[config.mk]
export PLATFORM = ihp-sg13g2
export DESIGN_NAME = rst_seq
export DESIGN_NICKNAME = d
export VERILOG_FILES = /design/src/rtl/rst_seq_pkg.sv /design/src/rtl/rst_seq_sync.sv /design/src/rtl/rst_seq.sv
export SDC_FILE = /design/constraint.sdc
export NUM_CORES = 1
export LEC_CHECK = 0
export ABC_AREA = 1
export ABC_CLOCK_PERIOD_IN_PS = 1250
export BUFFER_PORTS_ARGS = -buffer_cell sg13g2_buf_1
export CORE_AREA = 22 22 85 88
export DETAILED_ROUTE_END_ITERATION = 6
export DIE_AREA = 0 0 107 110
export SETUP_SLACK_MARGIN = 0.05
export SKIP_CTS_REPAIR_TIMING = 1
export SKIP_LAST_GASP = 1
export SYNTH_ARGS = -nofsm -noshare
export SYNTH_HDL_FRONTEND = slang
export SYNTH_SLANG_ARGS = --single-unit
[constraint.sdc]
create_clock -name clk -period 1.25 [get_ports clk]
set_clock_uncertainty 0.2 [all_clocks]
set_input_delay 0.3125 -clock clk [delete_from_list [all_inputs] [get_ports clk]]
set_output_delay 0.3125 -clock clk [all_outputs]
set_load 0.03 [all_outputs]
[src/rtl/rst_seq_pkg.sv]
// Shared state encoding, default parameters and sizing helpers for the DDR4 reset sequencer.
package rst_seq_pkg;

    typedef enum logic [2:0] {
        ST_RST      = 3'd0,
        ST_DDR_HOLD = 3'd1,
        ST_CAL_WAIT = 3'd2,
        ST_USR_HOLD = 3'd3,
        ST_RUN      = 3'd4,
        ST_FAIL     = 3'd5
    } seq_state_t;

    localparam int DEF_SYNC_STAGES  = 2;
    localparam int DEF_DDR_HOLD_CYC = 16;
    localparam int DEF_USR_HOLD_CYC = 8;
    localparam int DEF_CAL_TIMEOUT  = 1048576;

    function automatic int max_int(input int a, input int b);
        return (a > b) ? a : b;
    endfunction

    // Counter only ever reaches max_count-1, so log2(max_count) bits suffice.
    function automatic int cnt_width(input int max_count);
        return (max_count < 2) ? 1 : $clog2(max_count);
    endfunction

endpackage

[src/rtl/rst_seq_sync.sv]
// Multi-flop synchronizer with asynchronous active-low clear; used for reset release and calib_done.
module rst_seq_sync
    import rst_seq_pkg::*;
#(
    parameter int WIDTH  = 1,
    parameter int STAGES = DEF_SYNC_STAGES
) (
    input  logic             clk,
    input  logic             rst_n,
    input  logic [WIDTH-1:0] d,
    output logic [WIDTH-1:0] q
);

    genvar gi;
    generate
        for (gi = 0; gi < STAGES; gi++) begin : g_stage
            logic [WIDTH-1:0] d_stage;
            logic [WIDTH-1:0] q_reg;

            if (gi == 0) begin : g_in
                assign d_stage = d;
            end else begin : g_chain
                assign d_stage = g_stage[gi-1].q_reg;
            end

            always_ff @(posedge clk or negedge rst_n) begin
                if (!rst_n) begin
                    q_reg <= '0;
                end else begin
                    q_reg <= d_stage;
                end
            end
        end
    endgenerate

    assign q = g_stage[STAGES-1].q_reg;

endmodule

[src/rtl/rst_seq.sv]
// DDR4 reset sequencer: DDR hold, calibration wait, user hold, run.
// Optional calibration timeout and FAIL state enabled by macro RST_SEQ_TIMEOUT_EN.
module rst_seq
    import rst_seq_pkg::*;
#(
    parameter int SYNC_STAGES  = DEF_SYNC_STAGES,
    parameter int DDR_HOLD_CYC = DEF_DDR_HOLD_CYC,
    parameter int USR_HOLD_CYC = DEF_USR_HOLD_CYC,
    parameter int CAL_TIMEOUT  = DEF_CAL_TIMEOUT
) (
    input  logic       clk,
    input  logic       rstn,
    input  logic       calib_done,
    output logic       ddr_rstn,
    output logic       usr_rstn,
    output logic       ready,
    output logic       cal_timeout,
    output logic [2:0] seq_state
);

    generate
        if (SYNC_STAGES < 2 || SYNC_STAGES > 4 || DDR_HOLD_CYC < 1 ||
            USR_HOLD_CYC < 1 || CAL_TIMEOUT < 1) begin : g_bad_param
            $error("rst_seq: illegal parameter value");
        end
    endgenerate

    localparam int HOLD_MAX = max_int(DDR_HOLD_CYC, USR_HOLD_CYC);
`ifdef RST_SEQ_TIMEOUT_EN
    localparam int CNT_MAX  = max_int(HOLD_MAX, CAL_TIMEOUT);
`else
    localparam int CNT_MAX  = HOLD_MAX;
`endif
    localparam int CNT_W    = cnt_width(CNT_MAX);

    localparam logic [CNT_W-1:0] DDR_LAST = CNT_W'(DDR_HOLD_CYC - 1);
    localparam logic [CNT_W-1:0] USR_LAST = CNT_W'(USR_HOLD_CYC - 1);
`ifdef RST_SEQ_TIMEOUT_EN
    localparam logic [CNT_W-1:0] CAL_LAST = CNT_W'(CAL_TIMEOUT - 1);
`endif

    logic             rst_s;
    logic             cal_s;
    seq_state_t       state_reg;
    logic [CNT_W-1:0] cnt_reg;
    logic             ddr_rstn_reg;
    logic             usr_rstn_reg;
    logic             ready_reg;

    rst_seq_sync #(
        .WIDTH  (1),
        .STAGES (SYNC_STAGES)
    ) u_rst_sync (
        .clk   (clk),
        .rst_n (rstn),
        .d     (1'b1),
        .q     (rst_s)
    );

    rst_seq_sync #(
        .WIDTH  (1),
        .STAGES (SYNC_STAGES)
    ) u_cal_sync (
        .clk   (clk),
        .rst_n (rstn),
        .d     (calib_done),
        .q     (cal_s)
    );

`ifdef RST_SEQ_TIMEOUT_EN
    logic cal_timeout_reg;
    assign cal_timeout = cal_timeout_reg;
`else
    assign cal_timeout = 1'b0;
`endif

    // Outputs are updated together with the state so every output is a flop.
    always_ff @(posedge clk or negedge rstn) begin
        if (!rstn) begin
            state_reg       <= ST_RST;
            cnt_reg         <= '0;
            ddr_rstn_reg    <= 1'b0;
            usr_rstn_reg    <= 1'b0;
            ready_reg       <= 1'b0;
`ifdef RST_SEQ_TIMEOUT_EN
            cal_timeout_reg <= 1'b0;
`endif
        end else begin
            case (state_reg)
                ST_RST: begin
                    cnt_reg <= '0;
                    if (rst_s) begin
                        state_reg <= ST_DDR_HOLD;
                    end
                end

                ST_DDR_HOLD: begin
                    if (cnt_reg == DDR_LAST) begin
                        state_reg    <= ST_CAL_WAIT;
                        cnt_reg      <= '0;
                        ddr_rstn_reg <= 1'b1;
                    end else begin
                        cnt_reg <= cnt_reg + CNT_W'(1);
                    end
                end

                // A synchronized calib_done wins over an expiring timeout.
                ST_CAL_WAIT: begin
                    if (cal_s) begin
                        state_reg <= ST_USR_HOLD;
                        cnt_reg   <= '0;
                    end
`ifdef RST_SEQ_TIMEOUT_EN
                    else if (cnt_reg == CAL_LAST) begin
                        state_reg       <= ST_FAIL;
                        cnt_reg         <= '0;
                        ddr_rstn_reg    <= 1'b0;
                        usr_rstn_reg    <= 1'b0;
                        ready_reg       <= 1'b0;
                        cal_timeout_reg <= 1'b1;
                    end else begin
                        cnt_reg <= cnt_reg + CNT_W'(1);
                    end
`endif
                end

                ST_USR_HOLD: begin
                    if (!cal_s) begin
                        state_reg <= ST_CAL_WAIT;
                        cnt_reg   <= '0;
                    end else if (cnt_reg == USR_LAST) begin
                        state_reg    <= ST_RUN;
                        cnt_reg      <= '0;
                        usr_rstn_reg <= 1'b1;
                        ready_reg    <= 1'b1;
                    end else begin
                        cnt_reg <= cnt_reg + CNT_W'(1);
                    end
                end

                // Losing calibration only resets the user side; the controller keeps running.
                ST_RUN: begin
                    if (!cal_s) begin
                        state_reg    <= ST_CAL_WAIT;
                        cnt_reg      <= '0;
                        usr_rstn_reg <= 1'b0;
                        ready_reg    <= 1'b0;
                    end
                end

`ifdef RST_SEQ_TIMEOUT_EN
                ST_FAIL: begin
                    cnt_reg         <= '0;
                    ddr_rstn_reg    <= 1'b0;
                    usr_rstn_reg    <= 1'b0;
                    ready_reg       <= 1'b0;
                    cal_timeout_reg <= 1'b1;
                end
`endif

                default: begin
                    state_reg    <= ST_RST;
                    cnt_reg      <= '0;
                    ddr_rstn_reg <= 1'b0;
                    usr_rstn_reg <= 1'b0;
                    ready_reg    <= 1'b0;
                end
            endcase
        end
    end

    assign ddr_rstn  = ddr_rstn_reg;
    assign usr_rstn  = usr_rstn_reg;
    assign ready     = ready_reg;
    assign seq_state = state_reg;

endmodule

==> Word level (Yosys, flattened, before mapping) <==
Cells that the tools add are included.
{ "totals": {"reg_bits": 13, "out_inout_bits": 7, "wordCells": 50} }
{ "op_classes": {"add_sub_neg": 1, "eq_ne": 13, "muxes": 19, "bitwise": 2, "reduce_logical": 7} }
{ "ops": {"columns": ["operator", "n"], "rows": [
  ["2-to-1 mux 4 bit", 5],
  ["2-to-1 mux 3 bit", 6],
  ["one-hot mux 4 bit (4 select lines)", 1],
  ["one-hot mux 3 bit (5 select lines)", 1],
  ["equality test 3 x 2 -> 1 bit (second input constant)", 2],
  ["!= test 2 x 1 -> 1 bit (second input constant)", 3],
  ["!= test 2 bit (second input constant)", 3],
  ["AND reduction 5 bit", 1],
  ["adder 4 x 1 -> 4 bit (second input constant)", 1],
  ["equality test 4 x 3 -> 1 bit (second input constant)", 1],
  ["equality test 4 bit (second input constant)", 1],
  ["2-to-1 mux 1 bit", 4],
  ["AND reduction 2 bit", 2],
  ["AND reduction 4 bit", 1],
  ["OR reduction 4 bit", 1],
  ["equality test 3 x 1 -> 1 bit (second input constant)", 1],
  ["equality test 3 bit (second input constant)", 1],
  ["logical NOT 3 bit", 1],
  ["!= test 3 bit (second input constant)", 1],
  ["one-hot mux 1 bit (3 select lines)", 1],
  ["OR reduction 3 bit", 1],
  ["NOT 1 bit", 2],
  ["one-hot mux 1 bit (2 select lines)", 1]
]} }

==> Depth between registers and ports, before layout <==
Gate-level depths: netlist of the first run.
{ "depth": {"ltp_word": 4, "mapped_depth": 8, "depth_no_buf": 8} }

==> Hierarchy <==
Synthesis of the first run repeated with hierarchy kept, for this count alone.
{ "hier_totals": {"cells_unflattened": 75, "hier_area_um2": 1183.0} }
{ "by_module_without_submodules": {"columns": ["module", "instances", "cells_each", "area_each_um2", "seq_area_each_um2"], "rows": [
  ["rst_seq", 1, 71, 987.0, 440.9],
  ["rst_seq_sync", 2, 2, 98.0, 98.0]
]} }

==> Least setup slack after synthesis of the first run <==
Ideal clock, no wire load.
{ "synth_path": {"path_type": "register to register", "start": "register state_reg[2], in the netlist seq_state[2]", "end": "register state_reg[1], in the netlist seq_state[1]", "setup_time_ps": 121, "arrival_ps": 817, "slack_ps": 112, "stages_incl_launch_ff": 9, "path_buffers": 1, "synth_period_minus_slack_ps": 1138, "cell_sequence": "dfrbpq_1 buf_16 nor2_1 nand2_1 nand2_2 nor2_2 nand2_1 nand2_1 nand2_1"} }
{ "synth_via": {"elab_chain_len": 3, "elab_cells_between_ends": 12, "cone_classes": "eq/ne (9); mux (1); reduce/logical (2)"} }
{ "synth_rtl": {"columns": ["item", "line", "rtl"], "rows": [
  ["from (decl)", "rst_seq.sv:44", "seq_state_t state_reg;"],
  ["from (signal assigned)", "rst_seq.sv:80", "state_reg <= ST_RST;"],
  ["from (signal assigned)", "rst_seq.sv:93", "state_reg <= ST_DDR_HOLD;"],
  ["from (signal assigned)", "rst_seq.sv:99", "state_reg <= ST_CAL_WAIT;"],
  ["equality test 3 x 2 -> 1 bit, or another cell as far along", "rst_seq.sv:89", "case (state_reg)"],
  ["!= test 3 bit (no source line), or another cell as far along", null, null],
  ["AND reduction 5 bit (no source line)", null, null]
]} }
Several ways; a longest one is shown, not always the timed one.
A chain may end at the register's enable or synchronous reset.

==> Final worst setup path of the first run <==
{ "layout_path": {"start": "register state_reg[2], in the netlist seq_state[2]", "end": "output port seq_state[2]"} }
{ "layout_rtl": {"columns": ["item", "line", "rtl"], "rows": [
  ["to (decl)", "rst_seq.sv:18", "output logic [2:0] seq_state"]
]} }
No word-level cell between the ends.

==> impl_results.md, run 1 <==
* Syn Inst Count at 80
* Die Area at between 10,000 and 15,000 sq um
* CP Cell Sequence: buf_1, buf_2
* Area leader, netlist: dfrbpq_1
* Vias in the first global route at ~510
* Row cnt at 17
* PwrDens at between 900 and 1000 nW/um^2
* Setup-failing EPs final at 0
* Reg2reg setup slack at between 0.15 and 0.2 ns
* WP data required at around 0.74 ns
* Fraction of layout cells with a size suffix above 1 at 20.21%
* Maximum vdd drop at roughly 3900 uV
* CP Launch Type: flop
* Drt drc at 0
* Synth-to-Final Area Change at 9.649%
* Synth area leaders: dfrbpq_1 (51%), nand2_1 (7.6%), nor2_1 (5.8%)
* Antenna Cells at 0
* Post-synthesis sequential area ratio at between 50% and 60%
* Routed wire length at approximately 1700 um
* Mapped Nets at 83
* Worst path arrival time at a little over 0.6 ns
* Worst-margin pin slew at approximately 0.17 ns
* Fmax at 892.9 MHz
* CTS Sinks at 13
* Antenna violations before repair at 0
* #FFs+latches synth at 13
* Lkg Pwr at roughly 170 nW
* Post-route clock period utilization at approximately 90%
* Max-cap violations at 0
* GRT Total Usage at ~2.2%
* Io pins at 10
* Fillers at between 200 and 300
* Clock buffer count from CTS at 3
* Syn Std Cell Area at between 1000 and 1500 sq um
* Final antenna-violating net count at 0
* Hold Fails Final Rpt at 0
* Synth top cells by count: dfrbpq_1 (13), nand2_1 (13), nor2_1 (10)
* Top cell type's share of synthesized area at between 50% and 60%
* Max-fanout violation count at 0
* Die Ht at approximately 110 um
* TNS Setup at 0 ns
* Vias/cell at around 5.3
* CTS tree: built
* Max FFs per register at 4
* Well Taps at 0
* DR pass1 iterations at 4
* Final Max Slew Viols at 0
* H-tree levels at 1
* GRT overflow at 0
* Cell variety after synth at 20
* Fin Hold WS at ~0.0041 ns
* Post-Layout Cell Count at 94
* Critical path class: reg -> out
* Maximum number of pins on one net before global-route repair at 9
* Clock Latency Late Sink at 0.17 ns
* Status: completed
* Fin util at about 34%
* Initial Util at between 30 and 40%
* Core Area at approximately 4000 sq um
* Port bufs at 8
* Min Tclk post-route at ~1.1 ns
* Root buffer cell: buf_2
* Routed vias at between 400 and 500
* Slew Limit Headroom at 93.10%
* Routed wire per std cell at 17.84 um
* First-pass GRT wire length at between 2000 and 3000 um
* Clock-pin slew on the worst setup and hold paths at around 0.07 ns
* Placed Cells at approximately 90
* Syn avg cell area at roughly 16 sq um
* Hold Crit Class: reg -> reg
* Die extent in x at ~110 um
* Clk buf depth at 2
* YS warnings at 1
* Max stage delay on crit path at around 0.21 ns
* Final Wtd Congestion at about 0.47
* Hpwl dp at 1342 um
* RSZ-0062 raised after global routing: no
* CP max-delay cell: dfrbpq_2
* CP endpoint kind: primary output
* Ys flop type: dfrbpq_1
* Nets at between 90 and 100
* DRT iter0 DRCs at 16
* CP max FO at 4
[worst max-delay path, delay by kind of cell, from the launching register on]
kind     cells  cell delay (ns)
flops        1             0.21
buf+inv      2             0.23
[through the flow]
stage	power (mW)	setup slack (ns)	cell area [sq um]
finish	1.344	0.1301	1361
global route	1.439	0.07016	1361
floorplan	1.126	0.1121	1241
detailed placement	1.196	0.07654	1277
global placement	1.183	0.1099	1277
CTS	1.319	-0.07670	1310
[where the power goes]
part	total [mW]	switching (mW)	internal, mW
registers	0.745	0.0540	0.691
logic	0.471	0.293	0.179
clock network	0.128	0.0773	0.0505
total	1.34	0.424	0.920
[layout make-up]
class | instances | area, sq um | share of cell area, %
Clock buffer | 3 | 27.22 | 2.000
Clock inverter | 1 | 5.443 | 0.4000
Inverter | 10 | 67.13 | 4.933
Multi-Input combinational cell | 52 | 466.3 | 34.27
Sequential cell | 13 | 642.3 | 47.20
Tie cell | 2 | 14.52 | 1.067
Timing Repair Buffer | 13 | 137.9 | 10.13
[final timing paths]
| path | cells past startpoint | endpoint | startpoint |
|---|---|---|---|
| max | 2 | seq_state[2] | seq_state[2] |
| min | 0 | u_rst_sync.q | u_rst_sync.g_stage[0].q_reg |
| max reg2reg | 8 | seq_state[1] | seq_state[1] |
| min reg2reg | 0 | u_rst_sync.q | u_rst_sync.g_stage[0].q_reg |
| max in group asynchronous | 2 | ddr_rstn | rstn |
| min in group asynchronous | 1 | u_cal_sync.g_stage[0].q_reg | rstn |
[kinds of logic after synthesis]
| kind of cell | Yosys count | share of synthesized area [%] |
|---|---|---|
| AO/OA/AOI/OAI | 9 | 6.722 |
| XOR/XNOR | 1 | 1.170 |
| buffers and inverters | 13 | 10.23 |
| flip-flops | 13 | 51.32 |
| other | 2 | 1.170 |
| AND/OR/NAND/NOR | 42 | 29.39 |
[per-layer routing]
metal,routed length [um],global-route usage (%),up-vias
Metal5,0,0,-
Metal4,6,0,0
Metal1,-,-,288
Metal3,833,4.045,5
Metal2,836,4.861,205
[cell usage in the layout (no fill, tap or decap)]
master         Yosys  routed
a21oi_1            5       5
a22oi_1            1       1
buf_1              2       9
buf_2              0       4
buf_8              0       2
dfrbpq_1          13      10
dfrbpq_2           0       3
dlygate4sd3_1      0       1
inv_1              9      10
inv_8              1       1
nand2_1           13      12
nand2_2            2       3
nand2b_1           1       1
nand3_1            6       6
nor2_1            10      10
nor2_2             4       4
nor2b_1            1       1
nor3_1             3       3
nor3_2             2       2
o21ai_1            3       3
tiehi              1       1
tielo              1       1
xnor2_1            1       1
Power figures use the tool's default switching activity.
==> run 2, diff against run 1 <==
Settings changed: CTS_BUF_LIST set to sg13g2_buf_16.
==> run 2 against run 1 <==
Effect of this change:
- critical path depth stayed put
- power increased by 24%
- global-route usage increased by 0.081 points
- worst setup slack got worse by 0.059 ns
- core utilization is 2.4 points higher
- sequential cell count is the same
- count of clock-buffer cells in the layout unchanged
- cell count unchanged
- fmax down 5.0%
- routed wire length increased by 3.2%
- largest power group unchanged
- sequential share of layout area is 3.3 points lower
==> impl_results.md, run 2 (synthesis results as in run 1) <==
* Maximum vdd drop at 3158 uV (-18%)
* Hold Crit Class: in -> reg
* Worst path arrival time at 0.67 ns (+0.06 ns)
* Most frequent cells in the layout: nand2_1 (12), dfrbpq_1 (11), inv_1 (10), nor2_1 (10), buf_1 (10)
* First-pass GRT wire length at 2865 um (+0.74%)
* RSZ-0062 raised after global routing: yes
* Hpwl dp at 1342 um (unchanged)
* Fraction of layout cells with a size suffix above 1 at 17.02% (-3.2 points)
* Io pins at 10 (unchanged)
* Hold Fails Final Rpt at 0 (unchanged)
* Critical path class: reg -> out
* Core Area at 4041 sq um (unchanged)
* Placed cell area at 1277 sq um (unchanged)
* Fmax at 848.6 MHz (-5.0%)
* Clock Latency Late Sink at 0.12 ns (-0.05 ns)
* Post-Layout Cell Count at 94 (unchanged)
* Routed wire length at 1731 um (+3.2%)
* GRT Total Usage at 2.291% (+0.081 points)
* Nets at 98 (unchanged)
* Min Tclk post-route at 1.178 ns (+0.05850 ns)
* Max FFs per register at 4 (unchanged)
* Clk buf depth at 2 (unchanged)
* Root buffer cell: buf_16
* Port bufs at 8 (unchanged)
* Setup-failing EPs final at 0 (unchanged)
* Routed wire per std cell at 18.41 um (+3.2%)
* Fin Hold WS at 0.07221 ns (+0.06813 ns)
* CP Cell Sequence: buf_1, buf_1
* Lkg Pwr at 171.1 nW (-1.4%)
* WP data required at 0.74 ns (about the same)
* Die extent in x at 107 um (unchanged)
* Fin area at 1459 sq um (+7.2%)
* CP max-delay cell: dfrbpq_2
* Clock-pin slew on the worst setup and hold paths at 0.02 ns (-0.05 ns)
* Most used cell along the critical path: buf_1
* Max stage delay on crit path at 0.25 ns (+0.04 ns)
* Dpl ws at 0.07654 ns (unchanged)
* Initial Util at 30.71% (unchanged)
* GRT overflow at 0 (unchanged)
* CTS Sinks at 13 (unchanged)
* CP endpoint kind: primary output
* CTS tree: built
* Maximum number of pins on one net before global-route repair at 9 (unchanged)
* Antenna Cells at 0 (unchanged)
* Drt drc at 0 (unchanged)
* Die Ht at 110 um (unchanged)
* Vias/cell at 5.351 (+1.0%)
* Well Taps at 0 (unchanged)
* H-tree levels at 1 (unchanged)
* Final Wtd Congestion at 0.4734 (unchanged)
* Row cnt at 17 (unchanged)
* Status: completed
* Routed vias at 503 (+1.0%)
* Slew Limit Headroom at 93.12% (about the same)
* TNS Setup at 0 ns (unchanged)
* Placed Cells at 88 (unchanged)
* Max-fanout violation count at 0 (unchanged)
* Final antenna-violating net count at 0 (unchanged)
* Post-route clock period utilization at 94.28% (+4.7 points)
* DRT iter0 DRCs at 13 (-3)
* Clock buffer count from CTS at 3 (unchanged)
* DR pass1 iterations at 4 (unchanged)
* PwrDens at 1141 nW/um^2 (+16%)
* Final worst slack at 0.07156 ns (-0.05850 ns)
* Synth-to-Final Area Change at 17.54%
* Commonest non-fill, non-tap cell in the layout: nand2_1
* CP max FO at 7 (+3)
* Worst-margin pin slew at 0.1726 ns (-0.0003574 ns)
* CP Launch Type: flop
* Vias in the first global route at 504 (-0.40%)
* Final Max Slew Viols at 0 (unchanged)
* Die Area at 11,770 sq um (unchanged)
* Max-cap violations at 0 (unchanged)
* Antenna violations before repair at 0 (unchanged)
[run 2: routing by layer]
metal / up-vias / global-route usage [%] / wire length [um]
Metal4: 0 / 0 / 4
Metal5: - / 0 / 0
Metal3: 4 / 3.949 / 835
Metal2: 212 / 5.351 / 891
Metal1: 287 / - / -
[run 2: layout make-up]
cell class,count,area (sq um)
fill,262,2582
clock inverter,1,5.443
sequential,13,640.5
tie,2,14.52
multi-input combinational,52,466.3
clock buffer,3,136.1
timing repair buffer,13,128.8
inverter,10,67.13
[run 2: final timing paths]
kind	from	endpoint	slack, ns	cells after the start
setup reg to reg	seq_state[2]	seq_state[1]	0.14	8
max in group asynchronous	rstn	seq_state[1]	0.43	2
min in group asynchronous	rstn	u_cal_sync.g_stage[0].q_reg	0.30	1
hold / removal	calib_done	u_cal_sync.g_stage[0].q_reg	0.07	1
setup / recovery	seq_state[2]	seq_state[2]	0.07	2
hold reg to reg	ddr_rstn	ddr_rstn	0.09	2
[run 2: per-stage QoR]
step / utilization [%] / power [mW]
6_report: 36.10 / 1.665
5_1_grt: 36.10 / 1.761
4_1_cts: 35.11 / 1.666
3_5_place_dp: 31.61 / 1.196
3_3_place_gp: 31.61 / 1.183
2_1_floorplan: - / 1.126
[run 2: power by group]
part | switching, mW | total [mW] | internal, mW
sequential | 0.0686 | 0.764 | 0.695
combinational | 0.278 | 0.439 | 0.161
clock | 0.110 | 0.462 | 0.351
total | 0.457 | 1.66 | 1.21
[run 2: critical path, delay by kind of cell (launching register included)]
kind,cells,cell delay (ns)
buf+inv,2,0.30
flops,1,0.25
